--- config.mk ---
export PLATFORM = ihp-sg13g2
export DESIGN_NAME = math_adder_brent_kung_wide_seq
export DESIGN_NICKNAME = d
export VERILOG_FILES = /design/src/rtl/math_adder_seq_pkg.sv /design/src/rtl/math_adder_brent_kung_016.sv /design/src/rtl/math_adder_brent_kung_wide_seq.sv
export SDC_FILE = /design/constraint.sdc
export NUM_CORES = 1
export LEC_CHECK = 0
export BUFFER_PORTS_ARGS = -buffer_cell sg13g2_buf_2
export CORE_MARGIN = 18
export CORE_UTILIZATION = 55
export DETAILED_ROUTE_END_ITERATION = 10
export GPL_ROUTABILITY_DRIVEN = 0
export GPL_TIMING_DRIVEN = 0
export PLACE_DENSITY = 0.81
export SETUP_SLACK_MARGIN = 0.3
export SYNTH_ARGS = -nofsm -noshare
export SYNTH_HDL_FRONTEND = slang
export SYNTH_SLANG_ARGS = --single-unit
export TNS_END_PERCENT = 100
--- constraint.sdc ---
create_clock -name i_clk -period 9.1 [get_ports i_clk]
set_input_delay 1.82 -clock i_clk [delete_from_list [all_inputs] [get_ports i_clk]]
set_output_delay 1.82 -clock i_clk [all_outputs]
set_load 0.01 [all_outputs]
--- src/rtl/math_adder_seq_pkg.sv ---
// Shared constants and types for the sequential chunked adder.
package math_adder_seq_pkg;

    localparam int CHUNK_W = 16;

    typedef enum logic [1:0] {
        IDLE = 2'd0,
        CALC = 2'd1,
        DONE = 2'd2
    } seq_state_t;

endpackage

--- src/rtl/math_adder_brent_kung_016.sv ---
// 16-bit combinational Brent-Kung adder: log-depth up-sweep of group
// generate/propagate, then a down-sweep to fill in the remaining prefixes.
module math_adder_brent_kung_016 (
    input  logic [15:0] a,
    input  logic [15:0] b,
    input  logic        cin,
    output logic [15:0] sum,
    output logic        cout
);

    logic [15:0] g;
    logic [15:0] p;
    logic [15:0] pp;

    always_comb begin
        pp = a ^ b;
        g  = a & b;
        p  = pp;
        // Fold carry-in into bit 0 so g[i] becomes the carry out of bit i.
        g[0] = g[0] | (p[0] & cin);

        for (int d = 0; d < 4; d++) begin
            for (int i = 0; i < 16; i++) begin
                if (((i + 1) % (2 << d)) == 0) begin
                    g[i] = g[i] | (p[i] & g[i - (1 << d)]);
                    p[i] = p[i] & p[i - (1 << d)];
                end
            end
        end

        for (int d = 2; d >= 0; d--) begin
            for (int i = 0; i < 16; i++) begin
                if ((i >= (3 << d) - 1) && (((i + 1 - (1 << d)) % (2 << d)) == 0)) begin
                    g[i] = g[i] | (p[i] & g[i - (1 << d)]);
                    p[i] = p[i] & p[i - (1 << d)];
                end
            end
        end

        sum  = pp ^ {g[14:0], cin};
        cout = g[15];
    end

endmodule

--- src/rtl/math_adder_brent_kung_wide_seq.sv ---
// Wide add/subtract built from one shared 16-bit Brent-Kung adder, one chunk
// per cycle LSB first, with a valid/ready handshake on both sides.
module math_adder_brent_kung_wide_seq
    import math_adder_seq_pkg::*;
#(
    parameter int TOTAL_WIDTH = 64
) (
    input  logic                   i_clk,
    input  logic                   i_rst,
    input  logic                   i_valid,
    output logic                   o_ready,
    input  logic [TOTAL_WIDTH-1:0] i_a,
    input  logic [TOTAL_WIDTH-1:0] i_b,
    input  logic                   i_cin,
    input  logic                   i_sub,
    output logic                   o_valid,
    input  logic                   i_ready,
    output logic [TOTAL_WIDTH-1:0] o_sum,
    output logic                   o_cout,
    output logic                   o_overflow,
    output logic                   o_busy
);

    localparam int NUM_CHUNKS = TOTAL_WIDTH / CHUNK_W;
    localparam int CNT_W      = (NUM_CHUNKS > 1) ? $clog2(NUM_CHUNKS) : 1;
    localparam logic [CNT_W-1:0] LAST_CHUNK = CNT_W'(NUM_CHUNKS - 1);

    if ((TOTAL_WIDTH % CHUNK_W) != 0 || TOTAL_WIDTH < CHUNK_W) begin : g_bad_width
        $error("TOTAL_WIDTH must be a non-zero multiple of 16");
    end

    seq_state_t state;
    seq_state_t state_nxt;

    logic [NUM_CHUNKS-1:0][CHUNK_W-1:0] reg_a;
    logic [NUM_CHUNKS-1:0][CHUNK_W-1:0] reg_b;
    logic [NUM_CHUNKS-1:0][CHUNK_W-1:0] sum_r;
    logic                               carry_r;
    logic                               cout_r;
    logic                               ovf_r;
    logic [CNT_W-1:0]                   cnt;
    logic [CHUNK_W-1:0]                 add_sum;
    logic                               add_cout;
    logic                               last;

    assign last = (cnt == LAST_CHUNK);

    math_adder_brent_kung_016 u_add (
        .a    (reg_a[cnt]),
        .b    (reg_b[cnt]),
        .cin  (carry_r),
        .sum  (add_sum),
        .cout (add_cout)
    );

    always_ff @(posedge i_clk or posedge i_rst) begin
        if (i_rst) state <= IDLE;
        else       state <= state_nxt;
    end

    always_comb begin
        state_nxt = state;
        case (state)
            IDLE:    if (i_valid) state_nxt = CALC;
            CALC:    if (last)    state_nxt = DONE;
            DONE:    if (i_ready) state_nxt = IDLE;
            default: state_nxt = IDLE;
        endcase
    end

    // Subtract is folded entirely into the B inversion and carry seed at
    // accept time, so no mode bit needs to travel with the operation.
    always_ff @(posedge i_clk or posedge i_rst) begin
        if (i_rst) begin
            reg_a   <= '0;
            reg_b   <= '0;
            sum_r   <= '0;
            carry_r <= 1'b0;
            cout_r  <= 1'b0;
            ovf_r   <= 1'b0;
            cnt     <= '0;
        end else begin
            case (state)
                IDLE: begin
                    if (i_valid) begin
                        reg_a   <= i_a;
                        reg_b   <= i_sub ? ~i_b : i_b;
                        carry_r <= i_cin ^ i_sub;
                        cnt     <= '0;
                    end
                end
                CALC: begin
                    sum_r[cnt] <= add_sum;
                    carry_r    <= add_cout;
                    if (last) begin
                        cout_r <= add_cout;
                        ovf_r  <= (reg_a[NUM_CHUNKS-1][CHUNK_W-1] == reg_b[NUM_CHUNKS-1][CHUNK_W-1]) &&
                                  (add_sum[CHUNK_W-1] != reg_a[NUM_CHUNKS-1][CHUNK_W-1]);
                    end else begin
                        cnt <= cnt + 1'b1;
                    end
                end
                default: ;
            endcase
        end
    end

    assign o_ready    = (state == IDLE);
    assign o_valid    = (state == DONE);
    assign o_busy     = (state != IDLE);
    assign o_sum      = sum_r;
    assign o_cout     = cout_r;
    assign o_overflow = ovf_r;

endmodule

## Word-level counts from Yosys, hierarchy flattened

Index checks and enable logic that the tools add are counted.

| word-level totals | value |
|---|---|
| bits in registers | 199 |
| bits of input ports | 134 |
| output and inout port bits | 69 |

| cells by class | value |
|---|---|
| add/sub/neg operators | 1 |
| magnitude comparators | 2 |
| eq/ne operators | 9 |
| multiplexer cells | 17 |
| bitwise logic cells | 70 |
| reductions and logical operators | 10 |

Operator list:

| operator | number |
|---|---|
| $bmux W16 S2 | 2 |
| $bwmux W64 | 1 |
| $mux W64 | 1 |
| $not A64 Y64 | 1 |
| $mux W16 | 3 |
| $and A1 B1 Y1 | 38 |
| $demux W16 S2 | 1 |
| $xor A16 B16 Y16 | 2 |
| $or A1 B1 Y1 | 27 |
| $and A16 B16 Y16 | 1 |
| $mux W2 | 5 |
| $ne A2 B2 Y1 const B | 3 |
| $pmux W2 S3 | 1 |
| $reduce_and A2 Y1 | 3 |
| $reduce_and A3 Y1 | 2 |
| $eq A2 B2 Y1 const B | 2 |
| $pmux W2 S2 | 1 |
| $reduce_bool A2 Y1 | 2 |
| $lt A2 B3 Y1 const B | 1 |
| $add A2 B1 Y2 const B | 1 |
| $eq A2 B1 Y1 const B | 1 |
| $ge A2 B1 Y1 const B | 1 |
| $logic_and A1 B1 Y1 | 2 |
| $logic_not A2 Y1 | 1 |
| other kinds (6) | 6 |

## Depth between registers and ports, before layout

Gate-level depths: netlist of run 1.

| depth | value |
|---|---|
| depth after elaboration | 20 |
| gate-level depth with buffers | 12 |
| gate-level depth less buffers | 9 |

## Cells and area by module

A second synthesis of run 1 with hierarchy kept.

| unflattened totals | value |
|---|---|
| cells, all modules | 687 |
| area, all modules | 17993.1 µm² |

By module, submodules not included:

| module | times used | cells each | area an instance (µm²) |
|---|---|---|---|
| math_adder_brent_kung_wide_seq | 1 | 562 | 16648.9 |
| math_adder_brent_kung_016 | 1 | 125 | 1344.2 |

## Worst setup path before layout of run 1

No wires, ideal clock.

| timing path | value |
|---|---|
| path type | input port to flip-flop |
| from | input i_valid |
| to | register reg_a[0] in the netlist's numbering |
| library setup time | 0.122 ns |
| arrival | 2.476 ns |
| required time | 8.978 ns |
| path slack | 6.502 ns |
| stages | 5 |
| path buffers | 3 |
| path through | nand2_1 buf_1 buf_1 buf_1 mux2_1 |

| between the ends | value |
|---|---|
| cells in the longest elaborated chain, start to end | 1 |

RTL lines:

| element | line | RTL |
|---|---|---|
| start, declared | math_adder_brent_kung_wide_seq.sv:10 | `input logic i_valid,` |
| $reduce_and A2 Y1 (no source line) | - |  |
| end signal, assigned | math_adder_brent_kung_wide_seq.sv:86 | `reg_a <= i_a;` |
| end, declared | math_adder_brent_kung_wide_seq.sv:35 | `logic [NUM_CHUNKS-1:0][CHUNK_W-1:0] reg_a;` |

Every way passes these cells.
A chain may end at the register's enable or synchronous reset.

## Final worst setup path of run 1

| timing path | value |
|---|---|
| from | register cnt[0] |
| to | register sum_r (netlist bit o_sum[10]) |

| between the ends | value |
|---|---|
| cells in the longest elaborated chain, start to end | 15 |
| elaborated cells between the ends (all ways) | 38 |

RTL lines:

| element | line | RTL |
|---|---|---|
| start, declared | math_adder_brent_kung_wide_seq.sv:41 | `logic [CNT_W-1:0] cnt;` |
| start signal, assigned | math_adder_brent_kung_wide_seq.sv:100 | `cnt <= cnt + 1'b1;` |
| $bmux W16 S2, on equally long branches | math_adder_brent_kung_wide_seq.sv:49, math_adder_brent_kung_wide_seq.sv:50 |  |
| $mux W16, on equally long branches | math_adder_brent_kung_wide_seq.sv:49, math_adder_brent_kung_wide_seq.sv:50 |  |
| $xor A16 B16 Y16 | math_adder_brent_kung_016.sv:16 | `pp = a ^ b;` |
| $and A1 B1 Y1 | math_adder_brent_kung_016.sv:20 | `g[0] = g[0] \| (p[0] & cin);` |
| $or A1 B1 Y1 | math_adder_brent_kung_016.sv:20 |  |
| $and A1 B1 Y1 | math_adder_brent_kung_016.sv:25 | `g[i] = g[i] \| (p[i] & g[i - (1 << d)]);` |
| $or A1 B1 Y1 | math_adder_brent_kung_016.sv:25 |  |
| $and A1 B1 Y1 | math_adder_brent_kung_016.sv:25 |  |
| $or A1 B1 Y1 | math_adder_brent_kung_016.sv:25 |  |
| $and A1 B1 Y1 | math_adder_brent_kung_016.sv:25 |  |
| $or A1 B1 Y1 | math_adder_brent_kung_016.sv:25 |  |
| $and A1 B1 Y1 | math_adder_brent_kung_016.sv:34 | `g[i] = g[i] \| (p[i] & g[i - (1 << d)]);` |
| $or A1 B1 Y1 | math_adder_brent_kung_016.sv:34 |  |
| $xor A16 B16 Y16 | math_adder_brent_kung_016.sv:40 | `sum = pp ^ {g[14:0], cin};` |
| $bwmux W64 (*) | math_adder_brent_kung_wide_seq.sv:93 | `sum_r[cnt] <= add_sum;` |
| end signal, assigned by index | math_adder_brent_kung_wide_seq.sv:93 |  |
| end, declared | math_adder_brent_kung_wide_seq.sv:37 | `logic [NUM_CHUNKS-1:0][CHUNK_W-1:0] sum_r;` |

Mark *: on every way between the ends. The rest lies on a longest branch, timed or not. The select of a mux whose other input is x is not followed.

==> results of run 1 <==
per-stage QoR:
| stage | hold slack (ns) | setup slack [ns] | utilization (%) | cell area (um^2) |
|---|---|---|---|---|
| 2_1_floorplan | 0.262 | 3.70 | - | 17500 |
| 6_report | 0.283 | 5.98 | 69.3 | 21400 |
| 3_5_place_dp | 0.276 | 5.86 | 64.4 | 19900 |
| 5_1_grt | 0.292 | 5.82 | 69.3 | 21400 |
| 4_1_cts | 0.283 | 6.00 | 69.3 | 21400 |
| 3_3_place_gp | 0.271 | 2.50 | 62.5 | 19300 |
flip-flops by register name, summed over array words and instances, names as in the netlist:
register,flops
carry_r,1
state,2
reg_b,64
reg_a,64
cnt,2
o_cout,1
o_sum,64
o_overflow,1
per-layer routing:
metal / vias up / routed length (um) / track usage [%]
Metal5: - / 0 / 0
Metal4: 0 / 1470 / 0.329
Metal3: 175 / 17600 / 18.3
Metal2: 3524 / 21500 / 30.0
Metal1: 3743 / - / -
synth_stat cells, drive strengths merged:
cell type / n / area [um^2]
and3: 2 / 25.4
dfrbpq: 199 / 9750
nand3: 4 / 36.3
and4: 3 / 43.5
inv: 12 / 65.3
or2: 10 / 90.7
nor2b: 6 / 54.4
and2: 9 / 81.6
nor3: 5 / 52.6
or3: 2 / 25.4
nand2: 133 / 965
nand2b: 6 / 54.4
mux4: 33 / 1260
nand3b: 2 / 25.4
a21oi: 24 / 234
buf: 55 / 557
mux2: 70 / 1270
a221oi: 2 / 29.0
nor4: 1 / 21.8
a21o: 3 / 38.1
xor2: 8 / 116
xnor2: 88 / 1280
a22oi: 4 / 43.4
o21ai: 132 / 1200
nor2: 19 / 142
layout make-up:
| class | instances | area (um^2) | share of cell area, % |
|---|---|---|---|
| clock buffer | 49 | 1500 | 7.02 |
| sequential | 199 | 9750 | 45.5 |
| buffer | 55 | 557 | 2.60 |
| clock inverter | 7 | 38.1 | 0.178 |
| inverter | 12 | 65.3 | 0.305 |
| timing repair buffer | 283 | 2420 | 11.3 |
| multi-input combinational | 566 | 7080 | 33.1 |
final timing paths:
| kind | endpoint | cells after the start | slack (ns) |
|---|---|---|---|
| setup / recovery | o_sum[10] | 13 | 5.98 |
| hold / removal | reg_b[20] | 2 | 0.28 |
| setup reg to reg | o_sum[10] | 13 | 5.98 |
| hold reg to reg | reg_b[20] | 2 | 0.28 |
| max in group asynchronous | o_sum[25] | 6 | 6.29 |
| min in group asynchronous | o_sum[8] | 3 | 1.94 |
critical path, cell delays in order (launching register included):
cell      delay [ns]
dfrbpq_1        0.22
buf_16          0.10
buf_1           0.42
buf_16          0.19
buf_1           0.38
mux4_1          0.39
or2_1           0.15
o21ai_1         0.13
a21oi_2         0.08
a221oi_1        0.32
o21ai_1         0.20
a21oi_2         0.09
xnor2_1         0.20
o21ai_1         0.12
cell families after synthesis:
kind of cell | after synthesis
compound gates | 165
buf+inv | 67
simple gates | 202
xor+xnor | 96
flops | 199
mux | 103
==> summary.md, run 1 <==
| Metric | Value |
|---|---|
| Routed len/inst | 34.7 um |
| Total die area | 45,900 um^2 |
| Worst-path fanout max | 8 |
| Well-tap cell count | 0 |
| Cell total after placement | 1,115 |
| Flops & latches, synth | 199 |
| Crit Path Class | flop to flop |
| DRT iter0 DRCs | ~420 |
| P&R area growth vs syn | 22.7% |
| Max-cap violations | 0 |
| Mux contribution to synthesized area | between 10% and 20% |
| Post-route DRC | 0 |
| Fmax | about 0.32 GHz |
| Worst slew margin | 78.6% |
| Post-DRT Antenna Nets | 0 |
| Syn nets | 966 |
| Status | finished with violations |
| Worst hold path type | flop to flop |
| CTS Buf Count | between 40 and 50 |
| Main combinational cell family by area after synthesis | multiplexers |
| First-pass GRT wire length | between 50,000 and 60,000 um |
| Detailed-route vias per instance | about 6.4 |
| Commonest cells after routing, fill and taps aside | buf_2 (202), dfrbpq_1 (199), nand2_1 (133), o21ai_1 (132), buf_1 (129) |
| Final hold vios | 0 |
| Die Span Y | 214 um |
| I/O Buffers | 202 |
| Clock-pin slew on the worst setup and hold paths | approximately 0.03 ns |
| Post-Layout Cell Count | between 1,000 and 1,500 |
| Crit path from | cnt[0] |
| Initial Utilization | between 50% and 60% |
| Placed wire-length estimate | 32,400 um |
| Clk_skew | around 0.0060 ns |
| Cells after Synth | 832 |
| RSZ-0062 raised after global routing | no |
| Synthesized area per cell | 21.0 um^2 |
| H-Tree Depth | 5 |
| Setup TNS | 0 ns |
| Minimum clock period | 3.12 ns |
| Pin count of the biggest net entering global routing | 17 |
| Xor/xnor share of the synthesized area | 7.98% |
| Fin crit share | between 30% and 40% |
| Worst-Margin Slew | 0.537 ns |
| # diodes | 0 |
| Antenna violations before repair | 0 |
| Most common cell after layout, fill and taps aside | buf_2 |
| GR Overflow Total | 0 |
| Post_cts resized | 0 |
| Critical R2R Launch | cnt[0] |
| Setup crit start kind | flop |
| Final wirelength | roughly 41,000 um |
| Filler cells | between 1,000 and 1,500 |
| Worst Path Arrival | 3.36 ns |
| Worst Setup End Kind | flop |
| Post-Syn Area | 17,500 um^2 |
| Core Footprint | 30,900 um^2 |
| # hold bufs at CTS | 0 |
| TritonCTS clock tree | built |
| Routed vias | around 7,400 |
| Share of layout cells above drive strength 1 | 22.5% |
| Failing checks | max-fanout violations |
| Max clock buf depth | 3 |
| Number of global-route vias before repair | 7,842 |
| Setup Viol. Count Final | 0 |
| Pins over their fanout limit | 1 |
| Worst path required time | slightly above 9 ns |
| Row Count | 46 |
| Area fraction in and, or, nand and nor cells after synthesis | 9.27% |
| Skew-Pair Late Insertion Delay | 0.37 ns |
| GR Util All Layers | 11.8% |
| # clock sinks | 199 |
| CTS Root Cell | buf_8 |
| Netlist cell types | 30 |
| Fraction of the mapped netlist area in compound gates | between 8 and 9% |
| Synth warn | 1 |
| Die width | between 200 and 250 um |
| Fraction of the yosys area taken by sequential cells | 55.9% |
| Hold Crit Start | reg_b[20] |
| 1st-pass router iterations | 4 |
| I/O pins | 203 |
| Final #Nets | 1,300 |
| Post-CTS setup buffer count | 0 |
| Max Slew Vio Count | 0 |
Power of run 1 is left out: the tool's default activity adds up to more than one toggle a clock period on the data nets, which glitch-free logic cannot reach.
==> inputs of run 2 (changes only) <==
==> constraint.sdc (replaced) <==
create_clock -name i_clk -period 3 [get_ports i_clk]
set_input_delay 0.6 -clock i_clk [delete_from_list [all_inputs] [get_ports i_clk]]
set_output_delay 0.6 -clock i_clk [all_outputs]
set_load 0.01 [all_outputs]
==> summary.md, run 2 (synthesis results as in run 1) <==
| Metric | Value |
|---|---|
| Setup TNS | 0 ns (unchanged) |
| Failing checks | max-fanout violations |
| Max clock buf depth | 3 (unchanged) |
| Setup Viol. Count Final | 0 (unchanged) |
| Crit Path Class | flop to flop |
| Die width | 214 um (unchanged) |
| Most common cell after layout, fill and taps aside | buf_2 |
| P&R area growth vs syn | 23.0% |
| Pins over their fanout limit | 1 (unchanged) |
| Finished Cell Area | 21,500 um^2 (+0.27%) |
| Placed wire-length estimate | 33,200 um (+2.6%) |
| I/O pins | 203 (unchanged) |
| Worst path required time | 3.22 ns (-6.12 ns) |
| # clock sinks | 199 (unchanged) |
| Antenna violations before repair | 0 (unchanged) |
| Final wirelength | 41,500 um (+2.0%) |
| Fmax | 0.395 GHz (+23%) |
| Max-cap violations | 0 (unchanged) |
| Filler cells | 1,361 (+1.6%) |
| Die Span Y | 214 um (unchanged) |
| Status | finished with violations |
| Well-tap cell count | 0 (unchanged) |
| H-Tree Depth | 5 (unchanged) |
| Skew-Pair Late Insertion Delay | 0.37 ns (about the same) |
| Worst Reg2Reg Path Length in Cells | 16 (+3) |
| Core Footprint | 30,900 um^2 (unchanged) |
| Final hold vios | 0 (unchanged) |
| Critical R2R Launch | cnt[0] |
| Fin crit share | 84.3% (+50 points) |
| Total die area | 45,900 um^2 (unchanged) |
| Worst slew margin | 86.3% (+7.7 points) |
| Metal4 Wirelength | 1520 um (+3.4%) |
| Worst-path fanout max | 8 (unchanged) |
| Routed vias | 7,643 (+2.7%) |
| GR Overflow Total | 0 (unchanged) |
| Commonest cells after routing, fill and taps aside | buf_2 (209), dfrbpq_1 (199), nand2_1 (133), o21ai_1 (132), buf_1 (124) |
| Clk_skew | 0.00653 ns (+0.000496 ns) |
| I/O Buffers | 202 (unchanged) |
| First-pass GRT wire length | 60,700 um (+1.3%) |
| Clock-pin slew on the worst setup and hold paths | 0.03 ns (about the same) |
| # hold bufs at CTS | 0 (unchanged) |
| R2r setup slk | 0.47 ns (-5.51 ns) |
| Minimum clock period | 2.53 ns (-0.591 ns) |
| Detailed-route vias per instance | 6.50 (+2.4%) |
| Post-route DRC | 0 (unchanged) |
| Worst R2R End | o_sum[31] |
| Share of layout cells above drive strength 1 | 23.3% (+0.77 points) |
| Metal2 WL | 21,800 um (+1.2%) |
| GR Util All Layers | 12.0% (+0.12 points) |
| Max Slew Vio Count | 0 (unchanged) |
| # diodes | 0 (unchanged) |
| Pin count of the biggest net entering global routing | 17 (unchanged) |
| DRT iter0 DRCs | 534 (+27%) |
| Worst-Margin Slew | 0.343 ns (-0.194 ns) |
| Hold Crit Start | o_sum[47] |
| Worst Setup End Kind | flop |
| RSZ-0062 raised after global routing | no |
| Number of global-route vias before repair | 7,854 (+0.15%) |
| Worst Hold End | o_sum[47] |
| 1st-pass router iterations | 4 (unchanged) |
| CTS Root Cell | buf_8 |
| TritonCTS clock tree | built |
| Minimum hold slack | 0.281 ns (-0.00190 ns) |
| Placed instance area | 19,900 um^2 (about the same) |
| Routed len/inst | 35.3 um (+1.7%) |
| Metal3 WL | 18,000 um (+2.3%) |
| CTS Buf Count | 49 (unchanged) |
| Setup crit start kind | flop |
| Post-DRT Antenna Nets | 0 (unchanged) |
| Final #Nets | 1,304 (+0.31%) |
| Row Count | 46 (unchanged) |
| Hold Path Stages | 2 (unchanged) |
| Initial Utilization | 56.5% (unchanged) |
| Worst Path Arrival | 2.75 ns (-0.61 ns) |
| Worst hold path type | flop to flop |
run 2: worst max-delay path by stage:
stage	from	end	slack, ns	cells past startpoint
after CTS	cnt[0]	o_sum[31]	0.27	13
final	cnt[0]	o_sum[31]	0.47	16
after detailed placement	cnt[0]	o_sum[42]	-0.14	13
after global placement	i_rst	reg_b[23]	-0.23	2
after floorplan	i_rst	carry_r	0.48	1
after global routing	cnt[0]	o_sum[31]	0.33	16
run 2: routing by layer:
metal   track usage (%)  vias to the layer above  part of all wire, %
Metal2             30.4                     3665                   53
Metal4           0.0967                       10                  3.7
Metal5                0                        -                 0.26
Metal1                -                     3753                    -
Metal3             18.6                      215                   43
run 2: layout make-up:
| cell class | instances | area [um^2] | share of cell area (%) |
|---|---|---|---|
| timing repair buffer | 287 | 2470 | 11.5 |
| sequential | 199 | 9750 | 45.4 |
| inverter | 12 | 67.1 | 0.313 |
| multi-input combinational | 566 | 7080 | 33.0 |
| buffer | 55 | 559 | 2.60 |
| clock buffer | 49 | 1500 | 7.00 |
| clock inverter | 7 | 38.1 | 0.177 |
run 2: repair_timing:
item / in CTS / in global routing
setup buffers: 2 / 2
gates resized for setup: 4 / 5
hold endpoints to repair: 0 / 0
setup endpoints to repair: 60 / 31
cloned: 0 / 0
pin swaps: 1 / 1
run 2: critical path, cell delays in order, from the launching register on:
cell and delay [ns]:
dfrbpq_1 0.21, buf_16 0.10, buf_4 0.17, buf_8 0.11, buf_2 0.21, buf_2 0.19
buf_2 0.20, mux4_1 0.25, nand2_1 0.07, o21ai_1 0.07, a21o_1 0.13, a22oi_1 0.07
o21ai_1 0.09, nand2b_1 0.14, xor2_1 0.11, buf_2 0.12, o21ai_1 0.13
run 2: per-stage QoR:
stage	cells	utilization, %	worst slack (ns)
global placement	1034	62.5	-0.231
floorplan	832	-	0.479
detailed placement	1115	64.4	-0.136
global route	1175	69.5	0.334
finish	1175	69.5	0.471
CTS	1173	69.4	0.271
Power of run 2 is left out for the same reason.
